### src/rtl/spi_flash_fetch.sv
// spi_flash_fetch
//   Responder for the core's instruction fetch port. Serves 32-bit words from
//   an external SPI NOR flash using the serial READ command (SPI mode 0) and
//   keeps a one-word buffer so a re-fetch of the last word completes in one
//   cycle.
//
// Ports
//   clk          system clock
//   rstn         asynchronous active-low reset
//   instr_req    fetch request level, held by the core until instr_valid
//   instr_addr   byte address of the requested word (bits [1:0] ignored)
//   instr        fetched word, updated together with instr_valid
//   instr_valid  one-cycle pulse: instr holds the word for instr_addr
//   spi_sck      flash serial clock, idles low
//   spi_csn      flash chip select, active low
//   spi_mosi     command/address to the flash, MSB first
//   spi_miso     data from the flash
//   state_dbg    current FSM state (0 idle, 1 shift, 2 done, 3 gap)
//
// Handshake: instr_req is a level the core holds until it sees instr_valid.
// instr_valid is a single-cycle pulse and is never high two cycles in a row,
// so a request still held during the pulse cycle is not served twice.
module spi_flash_fetch #(
    parameter int         N        = 32,
    parameter int         CLK_DIV  = 1,
    parameter int         GAP      = 2,
    parameter logic [7:0] READ_CMD = 8'h03
) (
    input  logic         clk,
    input  logic         rstn,
    input  logic         instr_req,
    input  logic [N-1:0] instr_addr,
    output logic [N-1:0] instr,
    output logic         instr_valid,
    output logic         spi_sck,
    output logic         spi_csn,
    output logic         spi_mosi,
    input  logic         spi_miso,
    output logic [1:0]   state_dbg
);

    localparam int DIV_W = (2 * CLK_DIV > 1) ? $clog2(2 * CLK_DIV) : 1;
    localparam int GAP_W = (GAP > 1) ? $clog2(GAP) : 1;
    localparam logic [DIV_W-1:0] RISE_AT  = DIV_W'(CLK_DIV - 1);
    localparam logic [DIV_W-1:0] FALL_AT  = DIV_W'(2 * CLK_DIV - 1);
    localparam logic [GAP_W-1:0] GAP_LAST = GAP_W'(GAP - 1);

    typedef enum logic [1:0] {
        S_IDLE  = 2'd0,
        S_SHIFT = 2'd1,
        S_DONE  = 2'd2,
        S_GAP   = 2'd3
    } state_t;

    state_t           state, state_d;
    logic [DIV_W-1:0] div_cnt, div_cnt_d;
    logic [5:0]       bit_cnt, bit_cnt_d;
    logic [GAP_W-1:0] gap_cnt, gap_cnt_d;
    logic [31:0]      tx_sr, tx_sr_d;
    logic [31:0]      rx_sr, rx_sr_d;
    logic [N-1:2]     addr_q, addr_q_d;
    logic [N-1:0]     buf_word, buf_word_d;
    logic [N-1:2]     buf_tag, buf_tag_d;
    logic             buf_valid, buf_valid_d;
    logic [N-1:0]     instr_d;
    logic             instr_valid_d;
    logic             sck_d, csn_d, mosi_d;
    logic             hit;
    logic [N-1:0]     rx_word;
    logic             unused_addr_lsb;

    assign unused_addr_lsb = ^instr_addr[1:0];
    assign hit             = buf_valid && (buf_tag == instr_addr[N-1:2]);
    // Bytes arrive b0 first and end up in the top byte of rx_sr; the core
    // wants little-endian {b3,b2,b1,b0}.
    assign rx_word   = N'({rx_sr[7:0], rx_sr[15:8], rx_sr[23:16], rx_sr[31:24]});
    assign state_dbg = state;

    always_ff @(posedge clk or negedge rstn) begin
        if (!rstn) begin
            state       <= S_IDLE;
            div_cnt     <= '0;
            bit_cnt     <= '0;
            gap_cnt     <= '0;
            tx_sr       <= '0;
            rx_sr       <= '0;
            addr_q      <= '0;
            buf_word    <= '0;
            buf_tag     <= '0;
            buf_valid   <= 1'b0;
            instr       <= '0;
            instr_valid <= 1'b0;
            spi_sck     <= 1'b0;
            spi_csn     <= 1'b1;
            spi_mosi    <= 1'b0;
        end else begin
            state       <= state_d;
            div_cnt     <= div_cnt_d;
            bit_cnt     <= bit_cnt_d;
            gap_cnt     <= gap_cnt_d;
            tx_sr       <= tx_sr_d;
            rx_sr       <= rx_sr_d;
            addr_q      <= addr_q_d;
            buf_word    <= buf_word_d;
            buf_tag     <= buf_tag_d;
            buf_valid   <= buf_valid_d;
            instr       <= instr_d;
            instr_valid <= instr_valid_d;
            spi_sck     <= sck_d;
            spi_csn     <= csn_d;
            spi_mosi    <= mosi_d;
        end
    end

    always_comb begin
        state_d       = state;
        div_cnt_d     = div_cnt;
        bit_cnt_d     = bit_cnt;
        gap_cnt_d     = gap_cnt;
        tx_sr_d       = tx_sr;
        rx_sr_d       = rx_sr;
        addr_q_d      = addr_q;
        buf_word_d    = buf_word;
        buf_tag_d     = buf_tag;
        buf_valid_d   = buf_valid;
        instr_d       = instr;
        instr_valid_d = 1'b0;
        sck_d         = spi_sck;
        csn_d         = spi_csn;
        mosi_d        = spi_mosi;

        case (state)
            S_IDLE: begin
                // While the pulse is out the core still holds its request;
                // skip that cycle so the same fetch is not answered twice.
                if (instr_req && !instr_valid) begin
                    if (hit) begin
                        instr_d       = buf_word;
                        instr_valid_d = 1'b1;
                    end else begin
                        addr_q_d  = instr_addr[N-1:2];
                        // Command and address leave MSB first; zeros shift in
                        // behind them so mosi is low for the data phase.
                        tx_sr_d   = {READ_CMD, instr_addr[23:2], 2'b00};
                        mosi_d    = READ_CMD[7];
                        csn_d     = 1'b0;
                        sck_d     = 1'b0;
                        div_cnt_d = '0;
                        bit_cnt_d = '0;
                        state_d   = S_SHIFT;
                    end
                end
            end

            S_SHIFT: begin
                div_cnt_d = div_cnt + 1'b1;
                if (div_cnt == RISE_AT) begin
                    sck_d = 1'b1;
                    // Bits 32..63 are the data phase.
                    if (bit_cnt[5]) begin
                        rx_sr_d = {rx_sr[30:0], spi_miso};
                    end
                end
                if (div_cnt == FALL_AT) begin
                    sck_d     = 1'b0;
                    div_cnt_d = '0;
                    tx_sr_d   = {tx_sr[30:0], 1'b0};
                    mosi_d    = tx_sr[30];
                    bit_cnt_d = bit_cnt + 6'd1;
                    if (bit_cnt == 6'd63) begin
                        state_d = S_DONE;
                    end
                end
            end

            S_DONE: begin
                csn_d       = 1'b1;
                sck_d       = 1'b0;
                mosi_d      = 1'b0;
                buf_word_d  = rx_word;
                buf_tag_d   = addr_q;
                buf_valid_d = 1'b1;
                // The core may have moved on mid-frame; only answer if it
                // still wants this word, otherwise just keep it buffered.
                if (instr_req && (instr_addr[N-1:2] == addr_q)) begin
                    instr_d       = rx_word;
                    instr_valid_d = 1'b1;
                end
                gap_cnt_d = '0;
                state_d   = S_GAP;
            end

            S_GAP: begin
                if (gap_cnt == GAP_LAST) begin
                    state_d = S_IDLE;
                end else begin
                    gap_cnt_d = gap_cnt + 1'b1;
                end
            end

            default: state_d = S_IDLE;
        endcase
    end

endmodule

### config.mk
export PLATFORM = asap7
export DESIGN_NAME = spi_flash_fetch
export DESIGN_NICKNAME = d
export VERILOG_FILES = /design/src/rtl/spi_flash_fetch.sv
export SDC_FILE = /design/constraint.sdc
export NUM_CORES = 1
export LEC_CHECK = 0
export ABC_AREA = 1
export BUFFER_PORTS_ARGS = -buffer_cell BUFx2_ASAP7_75t_R
export CAP_MARGIN = 20
export CORE_MARGIN = 1
export CORE_UTILIZATION = 39
export CORNER = TC
export DETAILED_ROUTE_END_ITERATION = 12
export GPL_TIMING_DRIVEN = 0
export SYNTH_ARGS = -nofsm -noshare
export SYNTH_HDL_FRONTEND = slang
export SYNTH_SLANG_ARGS = --single-unit
### constraint.sdc
# times in ps, capacitances in fF
create_clock -name clk -period 340 [get_ports clk]
set_input_delay 17 -clock clk [delete_from_list [all_inputs] [get_ports clk]]
set_output_delay 17 -clock clk [all_outputs]
set_load 5 [all_outputs]
# == After elaboration in Yosys (flattened, before gate mapping) ==
# Cells that the tools add are included.
# totals
in_bits,36
regBits,202
elab_cells,84
# classes
add_sub_neg,3
n_eq_ne,13
reduce_logical,18
bitwise,2
n_mux,33
# ops
cell,count
32-bit two-way mux,3
31-bit two-way mux,3
32-bit case mux with 2 select lines,1
31-bit case mux with 2 select lines,1
30-bit == test,2
6-bit two-way mux,3
3-bit AND reduction,5
2-bit != test (second input constant),7
6-bit case mux with 2 select lines,1
4-bit AND reduction,3
2-bit two-way mux,5
1-bit two-way mux,9
1-bit case mux with 2 select lines,4
2-bit case mux with 4 select lines,1
6-bit by 1-bit adder with 6-bit output (second input constant),1
6-bit == test (second input constant),1
1-bit case mux with 3 select lines,2
2-bit nonzero test,3
5-bit AND reduction,1
2-bit == test (second input constant),2
1-bit logical AND,3
3-bit nonzero test,1
1-bit adder (second input constant),2
2-bit by 1-bit == test with 1-bit output (second input constant),1
other kinds (3),4

# == Longest topological paths before layout ==
# Gate-level depths: netlist (run 1).
# logic_depth
depth_word,5
depth_mapped,12

# == Worst setup path after synthesis (run 1) ==
# Ideal clock, no wire load.
# synth_path
path_type,register to register
start,reg buf_tag[12] (netlist name)
end,reg tx_sr[10]
arrival_time_ps,283.8
slack_ps,28.6
path_stages_with_launch,12
period_less_slack_ps,311.4
path_cell_list,DFFASRHQNx1 NOR2x1 NOR2x1 NAND2x1 NOR2x1 NAND2x1 NOR2x1 AOI21x1 BUFx6f BUFx4f OAI21x1 OAI21x1
# synth_via
elab_chain_cells,4
# synth_rtl
element,line,rtl
start: declaration,63,"logic [N-1:2] buf_tag, buf_tag_d;"
start signal: assignment,105,buf_tag <= buf_tag_d;
30-bit == test,73,assign hit = buf_valid && (buf_tag == instr_addr[N-1:2]);
1-bit logical AND,73,
2-bit != test (no source line),n/a,
4-bit AND reduction (no source line),n/a,
end signal: assignment,101,tx_sr <= tx_sr_d;
end: declaration,59,"logic [31:0] tx_sr, tx_sr_d;"
# No other way between the ends.
# A chain may end at the register's enable or synchronous reset.

# == Final worst setup path (run 1) ==
# layout_path
start,reg buf_tag[23] (netlist name)
end,reg tx_sr[5]
# Same word-level chain as after synthesis.

==> results.cfg, run 1 <==
[placed_design]
hpwl_mm = 2.48
post-place-cells = 1521
gp_congestion = 0.549
io_buffers = 53
placed_area_um2 = 180

[worst_setup_path]
crit_arrival_ps = 404
crit_path_start_kind = flip-flop
r2r-start = buf_tag[23]
critPathSlowestCell = DFFASRHQNx1
critPathKind = flip-flop to flip-flop
slowest_delay_ps = 75
end_kind = flip-flop
cp_max_fo = 10
cp.required_ps = 409
cp_cell_sequence = BUFx3, AOI22x1, NAND2x1, NOR2x1, NAND2x1, NOR2x1, AOI21x1, BUFx6f, BUFx6f, OAI21x1, OAI21x1
startpoint = buf_tag[23]

[timing]
finalCritPeriodShare = 0.987
tightest_slew_ps = 161
slew_headroom = 0.497
rsz0062_at_grt = yes
finalMaxSlewViolations = 0
fin_skew_ps = 8.53
finalSetupViolations = 0
fmax_ghz = 2.98
post-route-min-period_ps = 336
finalHoldViolCount = 0

[yosys]
synth_compound_gate_area_share = 0.201
syn_inst = 1117
yosysSeqAreaShare = 0.469
synthAdderAreaFrac = 0
synth-simple-area-share = 0.221
syn_area_um2 = 162
ys_seq_elements = 200
synth_xor_area_frac = 0.0258
synth_comb_area_leader = simple AND/OR/NAND/NOR gates
ys.warnings.count = 1
avgSynthCellArea_um2 = 0.145
yosysUniqueCellTypes = 29

[route]
wl_m4_um = 249
wl_m3_mm = 1.86
avgViaCountPerCell = 6.62
wl_mm = 3.61
wl_m2_mm = 1.44
dr.pass1.iters = 4
drtIter0Drc = 196
maxUsedRoutingLayer = M6
drc = 0
via_count = 11200
wl_per_cell_um = 2.14
ant_nets = 0

[floorplan]
die_height_um = 22.4
row_count = 75
die_area_um2 = 500
fp.dieW_um = 22.4
initial_core_util = 0.393
io_pins = 74
core_um2 = 411

[pwr]
power_mw = 2.74
clock_power_share = 0.199
p_leak_nw = 140
p_seq_frac = 0.345
sw_frac_of_total = 0.435
ir_drop_uv = 4590
power_density_nw_per_um2 = 13800
p_int_mw = 1.55
power_switching_mw = 1.19
pwr-share-comb = 0.456

[finish]
syn_to_final_growth_pct = 22.5
nFillCells = 2138
instances_no_fill = 1685
mostFrequentLayoutCell = BUFx2
n_antenna_cell = 0
mostFrequentLayoutCells = 211 x BUFx2, 200 x DFFASRHQNx1, 200 x TIEHIx1
nets = 1559
drive_gt1_frac = 0.248
finish.instance_area_um2 = 198

[cts]
numCtsBuffers = 17
cts_sinks = 200
htreeDepth = 4
clk_path_buf_depth = 2
clk_latency_ps = 91
cts_tree = done
cts-root-buf = BUFx4
clk_pin_slew_ps = 21

[flow_run]
drv_cap = 0

[global_routing]
grt.total_usage = 0.0887
grt_pass1_vias = 10100
grt_pass1_wl_mm = 5.62
grt_max_degree = 73
overflow = 0

[run_status]
status = complete, no violations

[hold_path]
min_path_type = primary input to flip-flop
hp-start = instr_req
cell usage after synthesis:
| cell type | count | share of area |
|---|---|---|
| BUFx4f | 2 | 0.0014 |
| INVx3 | 1 | 0.00045 |
| BUFx2 | 66 | 0.030 |
| XNOR2x2 | 13 | 0.013 |
| NOR3x1 | 1 | 0.00099 |
| DFFASRHQNx1 | 200 | 0.47 |
| AO21x1 | 147 | 0.080 |
| AND4x1 | 3 | 0.0019 |
| AND3x1 | 8 | 0.0043 |
| AOI22x1 | 16 | 0.014 |
| AOI21x1 | 9 | 0.0065 |
| TIEHIx1 | 1 | 0.00027 |
| AND2x2 | 11 | 0.0060 |
| INVx1 | 98 | 0.027 |
| OAI21x1 | 123 | 0.089 |
| BUFx3 | 30 | 0.016 |
| OA21x2 | 3 | 0.0019 |
| BUFx4 | 1 | 0.00063 |
| NOR2x1 | 194 | 0.10 |
| OAI22x1 | 9 | 0.0081 |
| NOR2x2 | 2 | 0.0018 |
| BUFx6f | 9 | 0.0081 |
| INVx4 | 1 | 0.00054 |
| NAND2x1 | 109 | 0.059 |
| OA22x2 | 2 | 0.0018 |
| NAND2x2 | 1 | 0.00090 |
| OR4x1 | 8 | 0.0050 |
| NAND3x1 | 36 | 0.036 |
| XOR2x2 | 13 | 0.013 |
power groups by stage:
stage / Sequential, mW / Combinational [mW] / Clock (mW)
CTS: 0.946 / 1.22 / 0.552
global route: 0.958 / 1.31 / 0.571
detailed placement: 0.977 / 1.13 / 0
global placement: 0.977 / 1.12 / 0
floorplan: 0.952 / 0.973 / 0
finish: 0.945 / 1.25 / 0.545
timing repair:
action / 4_1_cts / 5_1_grt
setup endpoints to repair: 78 / 109
pin swaps: 2 / 4
hold endpoints to repair: 133 / 1
setup buffers: 21 / 12
hold buffers: 99 / 1
worst max-delay path, delay by kind of cell (launching register included):
family | cells | cell delay, ps
simple gates | 4 | 71
compound gates | 4 | 74
buf+inv | 3 | 87
flops | 1 | 75
per-layer routing:
layer | vias to the layer above | GRT usage
M7 | - | 0
M6 | 0 | 0
M5 | 2 | 0.0158
M4 | 63 | 0.0163
M3 | 545 | 0.186
M2 | 6385 | 0.213
M1 | 4165 | -
flip-flops by register name, indices dropped and copies added (netlist names), 2 cells and up:
signal and cells:
bit_cnt 6, state_dbg 2, rx_sr 32, addr_q 30, tx_sr 29, buf_tag 30
buf_word 32, instr 32
per-stage QoR:
stage	setup TNS, ps	setup WS [ps]	hold slack, ps	utilization
after floorplan	0	28.6	-9.67	-
after global placement	-10076	-193	45.4	0.435
after detailed placement	-438	-11.2	32.2	0.437
after CTS	0	1.09	0.397	0.477
after global routing	-98.4	-5.41	0.136	0.482
final	0	4.49	3.94	0.482
cells by family (layout without fill, tap and decap cells):
kind of cell | Yosys count | in the layout
AND/OR/NAND/NOR | 373 | 373
AO/OA/AOI/OAI | 309 | 309
buffers and inverters | 208 | 427
flip-flops | 200 | 200
XOR/XNOR | 26 | 26
other | 1 | 200
worst paths after layout:
path / cells after the start / slack [ps] / to
setup / recovery: 11 / 4 / tx_sr[5]
min in group asynchronous: 6 / 10 / rx_sr[18]
max in group asynchronous: 7 / 212 / buf_tag[18]
hold reg to reg: 1 / 56 / tx_sr[27]
hold / removal: 6 / 4 / spi_csn
setup reg to reg: 11 / 4 / tx_sr[5]
final cells by class:
class | instances | area, µm² | area share
timing repair buffer | 188 | 15.2 | 0.0768
inverter | 100 | 4.48 | 0.0226
buffer | 108 | 9.96 | 0.0503
tie | 200 | 8.75 | 0.0442
clock buffer | 17 | 3.37 | 0.0170
tap | 150 | 4.37 | 0.0221
sequential | 200 | 75.8 | 0.383
clock inverter | 14 | 3.38 | 0.0171
multi-input combinational | 708 | 72.7 | 0.367
(Power assumes the default switching activity.)
==> run 2: changes to the inputs <==
- ABC_AREA: 1 -> 0
==> run 2 against run 1 <==
  * The flow now finishes with violations (hold timing, setup timing)
  * Routed wire length rose by 5.0%
  * Utilization rose by 0.49 points
  * Synthesized area fell by 6.2%
  * Register-to-register slack got worse by 38 ps
  * Cell count fell by 8.1%
  * Worst hold slack got worse by 4.4 ps
  * Combinational power rose by 18%
  * Worst setup slack got worse by 38 ps
  * Final area fell by 6.1%
  * Clock skew fell by 1.7 ps
  * Sequential share of layout area rose by 2.5 points
  * Clock power fell by 4.8%
  * Critical endpoint is now instr[18]
  * Largest cell class unchanged
==> results.cfg, run 2 <==
[run_status]
status = complete, but fails checks
violations = hold timing, setup timing

[finish]
n_antenna_cell = 0
final_util = 0.487
reg_top3 = buf_word x32, instr x32, rx_sr x32
nets = 1428
mostFrequentLayoutCells = 200 x DFFASRHQNx1, 200 x TIEHIx1, 197 x BUFx2
syn_to_final_growth_pct = 22.6
drive_gt1_frac = 0.340

[timing]
finalMaxSlewViolations = 0
post-route-min-period_ps = 374
finalSetupViolations = 103
finalCritPeriodShare = 1.10
finalHoldViolCount = 1
fin_ws_ps = -33.7
rsz0062_at_grt = yes
timing.hold.ws_ps = -0.468
tns_ps = -2872
fmax_ghz = 2.68
slew_headroom = 0.541
fin_skew_ps = 6.81
tightest_slew_ps = 147

[worst_setup_path]
crit_arrival_ps = 456
cpMostUsedCell = OR5x1
crit_buf_inv = 1
cp.required_ps = 422
cp_max_fo = 10
path_delay_family = simple AND/OR/NAND/NOR gates
critPathSlowestCell = DFFASRHQNx1
end_kind = flip-flop
slowest_delay_ps = 64
cp_cell_sequence = XNOR2x2, OR5x1, OR5x1, OR4x2, BUFx6f, OA211x2, AO21x1
critPathKind = flip-flop to flip-flop
crit_path_start_kind = flip-flop

[cts]
htreeDepth = 4
clk_latency_ps = 91
clk_pin_slew_ps = 21
clk_path_buf_depth = 2
cts-root-buf = BUFx4
cts_tree = done
numCtsBuffers = 17
cts_sinks = 200

[floorplan]
die_area_um2 = 472
core_um2 = 382
die_height_um = 21.7
row_count = 72
initial_core_util = 0.397
io_pins = 74
fp.dieW_um = 21.7

[yosys]
synth_ff_type = DFFASRHQNx1
yosysUniqueCellTypes = 31
synth_comb_area_leader = compound AO/OA/AOI/OAI gates
syn_area_um2 = 152
async_flop_share = 1.00
synth_xor_area_frac = 0.0562
synthTopCellsByArea = DFFASRHQNx1 50%, AO21x1 6.6%, AND3x1 5.0%
avgSynthCellArea_um2 = 0.151
yosysMostFrequentCell = DFFASRHQNx1
yosysTopAreaCell = DFFASRHQNx1
synth-simple-area-share = 0.151
syn_inst = 1005
synth_compound_gate_area_share = 0.219
ys.warnings.count = 1
synthAdderAreaFrac = 0
ys_seq_elements = 200
netlist.area_leader.share = 0.500
synth_commonest_cells = 200 x DFFASRHQNx1, 114 x AO21x1, 108 x INVx1, 87 x AND3x1
yosysSeqAreaShare = 0.500

[pwr]
sw_frac_of_total = 0.379
p_leak_nw = 136
clock_power_share = 0.161
power_mw = 3.23
ir_drop_uv = 5630
power_density_nw_per_um2 = 17400
power_switching_mw = 1.22
p_int_mw = 2.01
pwr-share-comb = 0.454
p_seq_frac = 0.385

[route]
wl_per_cell_um = 2.44
via_count = 11300
dr.pass1.iters = 4
ant_nets = 0
avgViaCountPerCell = 7.31
wl_mm = 3.79
drtIter0Drc = 268
drc = 0

[flow_run]
drv_cap = 0

[placed_design]
gp_congestion = 0.584
hpwl_mm = 2.59
io_buffers = 62

[global_routing]
grt_pass1_vias = 9828
grt.total_usage = 0.0966
overflow = 0
grt_pass1_wl_mm = 5.69
grt_max_degree = 77

[hold_path]
min_path_type = primary input to asynchronous set/reset pin
-- run 2: changes by cell type in the layout (fill, tap and decap cells not counted), moves of 16 or more --
cell | previous run | this run
AOI21x1 | 9 | 65
OA211x2 | 0 | 55
NAND2x1 | 109 | 42
OA21x2 | 3 | 38
AO21x1 | 147 | 114
OR4x1 | 8 | 27
XNOR2x2 | 13 | 35
NOR2x1 | 192 | 9
NAND3x1 | 35 | 3
OR3x1 | 0 | 16
AND2x2 | 11 | 39
BUFx3 | 56 | 28
AND3x1 | 8 | 87
OAI21x1 | 123 | 20
-- run 2: area by class of cell --
class / count / area (µm²)
buffer: 78 / 7.10
clock buffer: 19 / 3.51
fill: 2020 / 196
sequential: 200 / 75.8
tie: 200 / 8.75
multi-input combinational: 615 / 64.8
tap: 144 / 4.20
timing repair buffer: 172 / 14.4
clock inverter: 13 / 2.61
inverter: 108 / 4.72
-- run 2: worst paths after layout --
kind                            depth (start not counted)           from          to  slack [ps]
worst max-delay path                                    7     addr_q[16]   instr[18]         -34
worst min-delay path                                    6           rstn   instr[27]        -0.5
worst max register to register                          7     addr_q[16]   instr[18]         -34
worst min register to register                          1       rx_sr[6]    rx_sr[7]          54
max in group asynchronous                               8           rstn  buf_tag[4]         186
min in group clk                                        6  instr_addr[2]   addr_q[2]           5
-- run 2: worst register-to-register path: stages (launching register included) --
cell and delay (ps):
DFFASRHQNx1 64, XNOR2x2 39, OR5x1 54, OR5x1 52, OR4x2 62, BUFx6f 35, OA211x2 38, AO21x1 23
-- run 2: logic make-up (layout without fill, tap and decap cells) --
kind of cell / count (synthesis) / in the layout
other: 1 / 200
DFF: 200 / 200
buffers and inverters: 189 / 390
and+or+nand+nor: 249 / 249
AOI/OAI and AO/OA: 313 / 313
xor gates and xnor gates: 53 / 53
-- run 2: routing by layer --
layer / routed length (µm) / track usage / part of all wire
M2: 1580 / 0.255 / 0.42
M3: 1740 / 0.176 / 0.46
M4: 365 / 0.0213 / 0.096
M5: 96 / 0.0251 / 0.025
M6: 0 / 0 / 0
M7: 0 / 0 / 0
-- run 2: power groups by stage --
stage               Clock [mW]  Sequential [mW]  Combinational [mW]
finish                   0.519             1.24                1.47
CTS                      0.525             1.24                1.44
floorplan                    0             1.23                1.18
detailed placement           0             1.26                1.36
global route             0.545             1.26                1.53
global placement             0             1.27                1.35
-- run 2: through the flow --
step,area (µm²),instances,hold WS (ps),setup WS [ps]
floorplan,161,1204,-9.67,-12.1
global placement,169,1410,43.3,-190
detailed placement,170,1412,25.5,-54.9
CTS,185,1540,0.450,-25.2
global route,186,1549,0.0896,-34.9
finish,186,1549,-0.468,-33.7
-- run 2: what timing repair did --
item,CTS,global route
setup buffers,17,4
gates cloned,3,3
endpoints found under the hold margin,180,3
pin swaps,13,13
hold buffers,78,3
endpoints found under the setup margin,102,104
==> run 3: changes to the inputs <==
- TNS_END_PERCENT: not set -> 30
==> run 3 against run 2 <==
  * The run ends with setup timing unresolved
  * Fmax decreased by 0.32%
  * Cell count decreased by 0.39%
  * Register-to-register slack about the same
  * Routed wire length decreased by 1.3%
  * Clock-buffer cell count increased by 1
  * Critical path type unchanged
  * Largest power group unchanged
==> results.cfg, run 3 (same netlist as run 2, synthesis figures left out) <==
[run_status]
status = complete, but fails checks
violations = setup timing

[route]
via_count = 11200
dr.pass1.iters = 4
avgViaCountPerCell = 7.26
wl_mm = 3.74
drtIter0Drc = 252
ant_nets = 0
drc = 0
wl_per_cell_um = 2.42

[timing]
finalHoldViolCount = 0
fin_ws_ps = -34.9
tightest_slew_ps = 159
post-route-min-period_ps = 375
slew_headroom = 0.502
finalMaxSlewViolations = 0
fin_skew_ps = 8.82
rsz0062_at_grt = yes
finalCritPeriodShare = 1.10
timing.hold.ws_ps = 5.75
fmax_ghz = 2.67
finalSetupViolations = 101

[floorplan]
fp.dieW_um = 21.7
die_height_um = 21.7
row_count = 72
core_um2 = 382
die_area_um2 = 472
initial_core_util = 0.397
io_pins = 74

[cts]
clk_path_buf_depth = 2
clk_latency_ps = 91
cts_tree = done
htreeDepth = 4
cts_sinks = 200
clk_pin_slew_ps = 22
numCtsBuffers = 17
cts-root-buf = BUFx4

[placed_design]
dp_slack_ps = -55.9
post-place-cells = 1412
hpwl_mm = 2.59
gp_congestion = 0.581
io_buffers = 62

[finish]
instances_no_fill = 1543
drive_gt1_frac = 0.338
nets = 1422
n_antenna_cell = 0
syn_to_final_growth_pct = 21.8
reg_top3 = buf_word x32, instr x32, rx_sr x32
mostFrequentLayoutCells = 200 x DFFASRHQNx1, 200 x TIEHIx1, 196 x BUFx2
nFillCells = 2065

[worst_setup_path]
crit_arrival_ps = 440
cp_cell_sequence = AO22x1, OR5x1, OR3x1, OR4x2, AO21x1, BUFx6f, BUFx12f, OAI22x1
crit_path_start_kind = flip-flop
slowest_delay_ps = 78
cp.required_ps = 405
cp_max_fo = 10
critPathKind = flip-flop to flip-flop
end_kind = flip-flop
critPathSlowestCell = DFFASRHQNx1

[pwr]
power_mw = 3.22
ir_drop_uv = 5280
power_density_nw_per_um2 = 17400
p_leak_nw = 136

[global_routing]
grt_pass1_vias = 9713
grt.total_usage = 0.0952
grt_pass1_wl_mm = 5.60
overflow = 0
grt_max_degree = 71

[hold_path]
min_path_type = primary input to flip-flop

[flow_run]
drv_cap = 0
[run 3: cell count changes in the layout (fill, tap and decap cells not counted), moves of 2 or more]
cell          change
BUFx6f            +2
BUFx10            +2
BUFx3            -10
CKINVDCx5p33      -4
INVx8             +2
INVx5             +2
BUFx4f            +2
[run 3: cell type report]
cell class	count	area (µm²)	share of cell area
tap	144	4.20	0.0227
tie	200	8.75	0.0474
clock buffer	20	3.95	0.0214
timing repair buffer	164	13.5	0.0730
buffer	80	7.52	0.0407
multi-input combinational	615	64.7	0.350
clock inverter	12	1.52	0.00821
inverter	108	4.72	0.0256
sequential	200	75.8	0.411
[run 3: path summary, 6_finish.rpt]
path | start | endpoint | slack [ps] | depth (start not counted)
min reg2reg | rx_sr[26] | rx_sr[27] | 54 | 1
max | buf_tag[16] | tx_sr[2] | -35 | 8
min in group asynchronous | rstn | buf_word[21] | 17 | 6
max in group asynchronous | rstn | spi_csn | 199 | 7
max reg2reg | buf_tag[16] | tx_sr[2] | -35 | 8
min | instr_addr[21] | addr_q[21] | 6 | 5
[run 3: power by group]
| part | internal [mW] | switching (mW) | total, mW |
|---|---|---|---|
| combinational | 0.724 | 0.706 | 1.43 |
| sequential | 1.02 | 0.220 | 1.24 |
| clock | 0.263 | 0.281 | 0.543 |
| total | 2.01 | 1.21 | 3.22 |
[run 3: per-layer routing]
metal | global-route usage | up-vias | routed length (µm)
M3 | 0.181 | 698 | 1790
M7 | 0 | - | 0
M1 | - | 3996 | -
M6 | 0 | 0 | 0
M5 | 0.0228 | 0 | 80
M4 | 0.0303 | 70 | 397
M2 | 0.235 | 6444 | 1470
[run 3: what timing repair did]
item | in CTS | in global routing
cloned | 2 | 2
hold buffers | 79 | 2
endpoints found under the hold margin | 128 | 2
pin swaps | 17 | 21
setup buffers | 14 | 1
setup endpoints to repair | 102 | 102
[run 3: worst max-delay path, delay by kind of cell (launching register included)]
| kind | cells | cell delay, ps |
|---|---|---|
| AND/OR/NAND/NOR | 3 | 142 |
| buffers and inverters | 2 | 45 |
| flip-flops | 1 | 78 |
| AO/OA/AOI/OAI | 3 | 79 |
[run 3: through the flow]
stage               TNS (ps)  instance area [µm²]  utilization
floorplan               -252                  161            -
global placement      -13184                  169        0.443
detailed placement     -4094                  170        0.446
CTS                    -2410                  184        0.481
global route           -3339                  185        0.483
finish                 -2727                  185        0.483
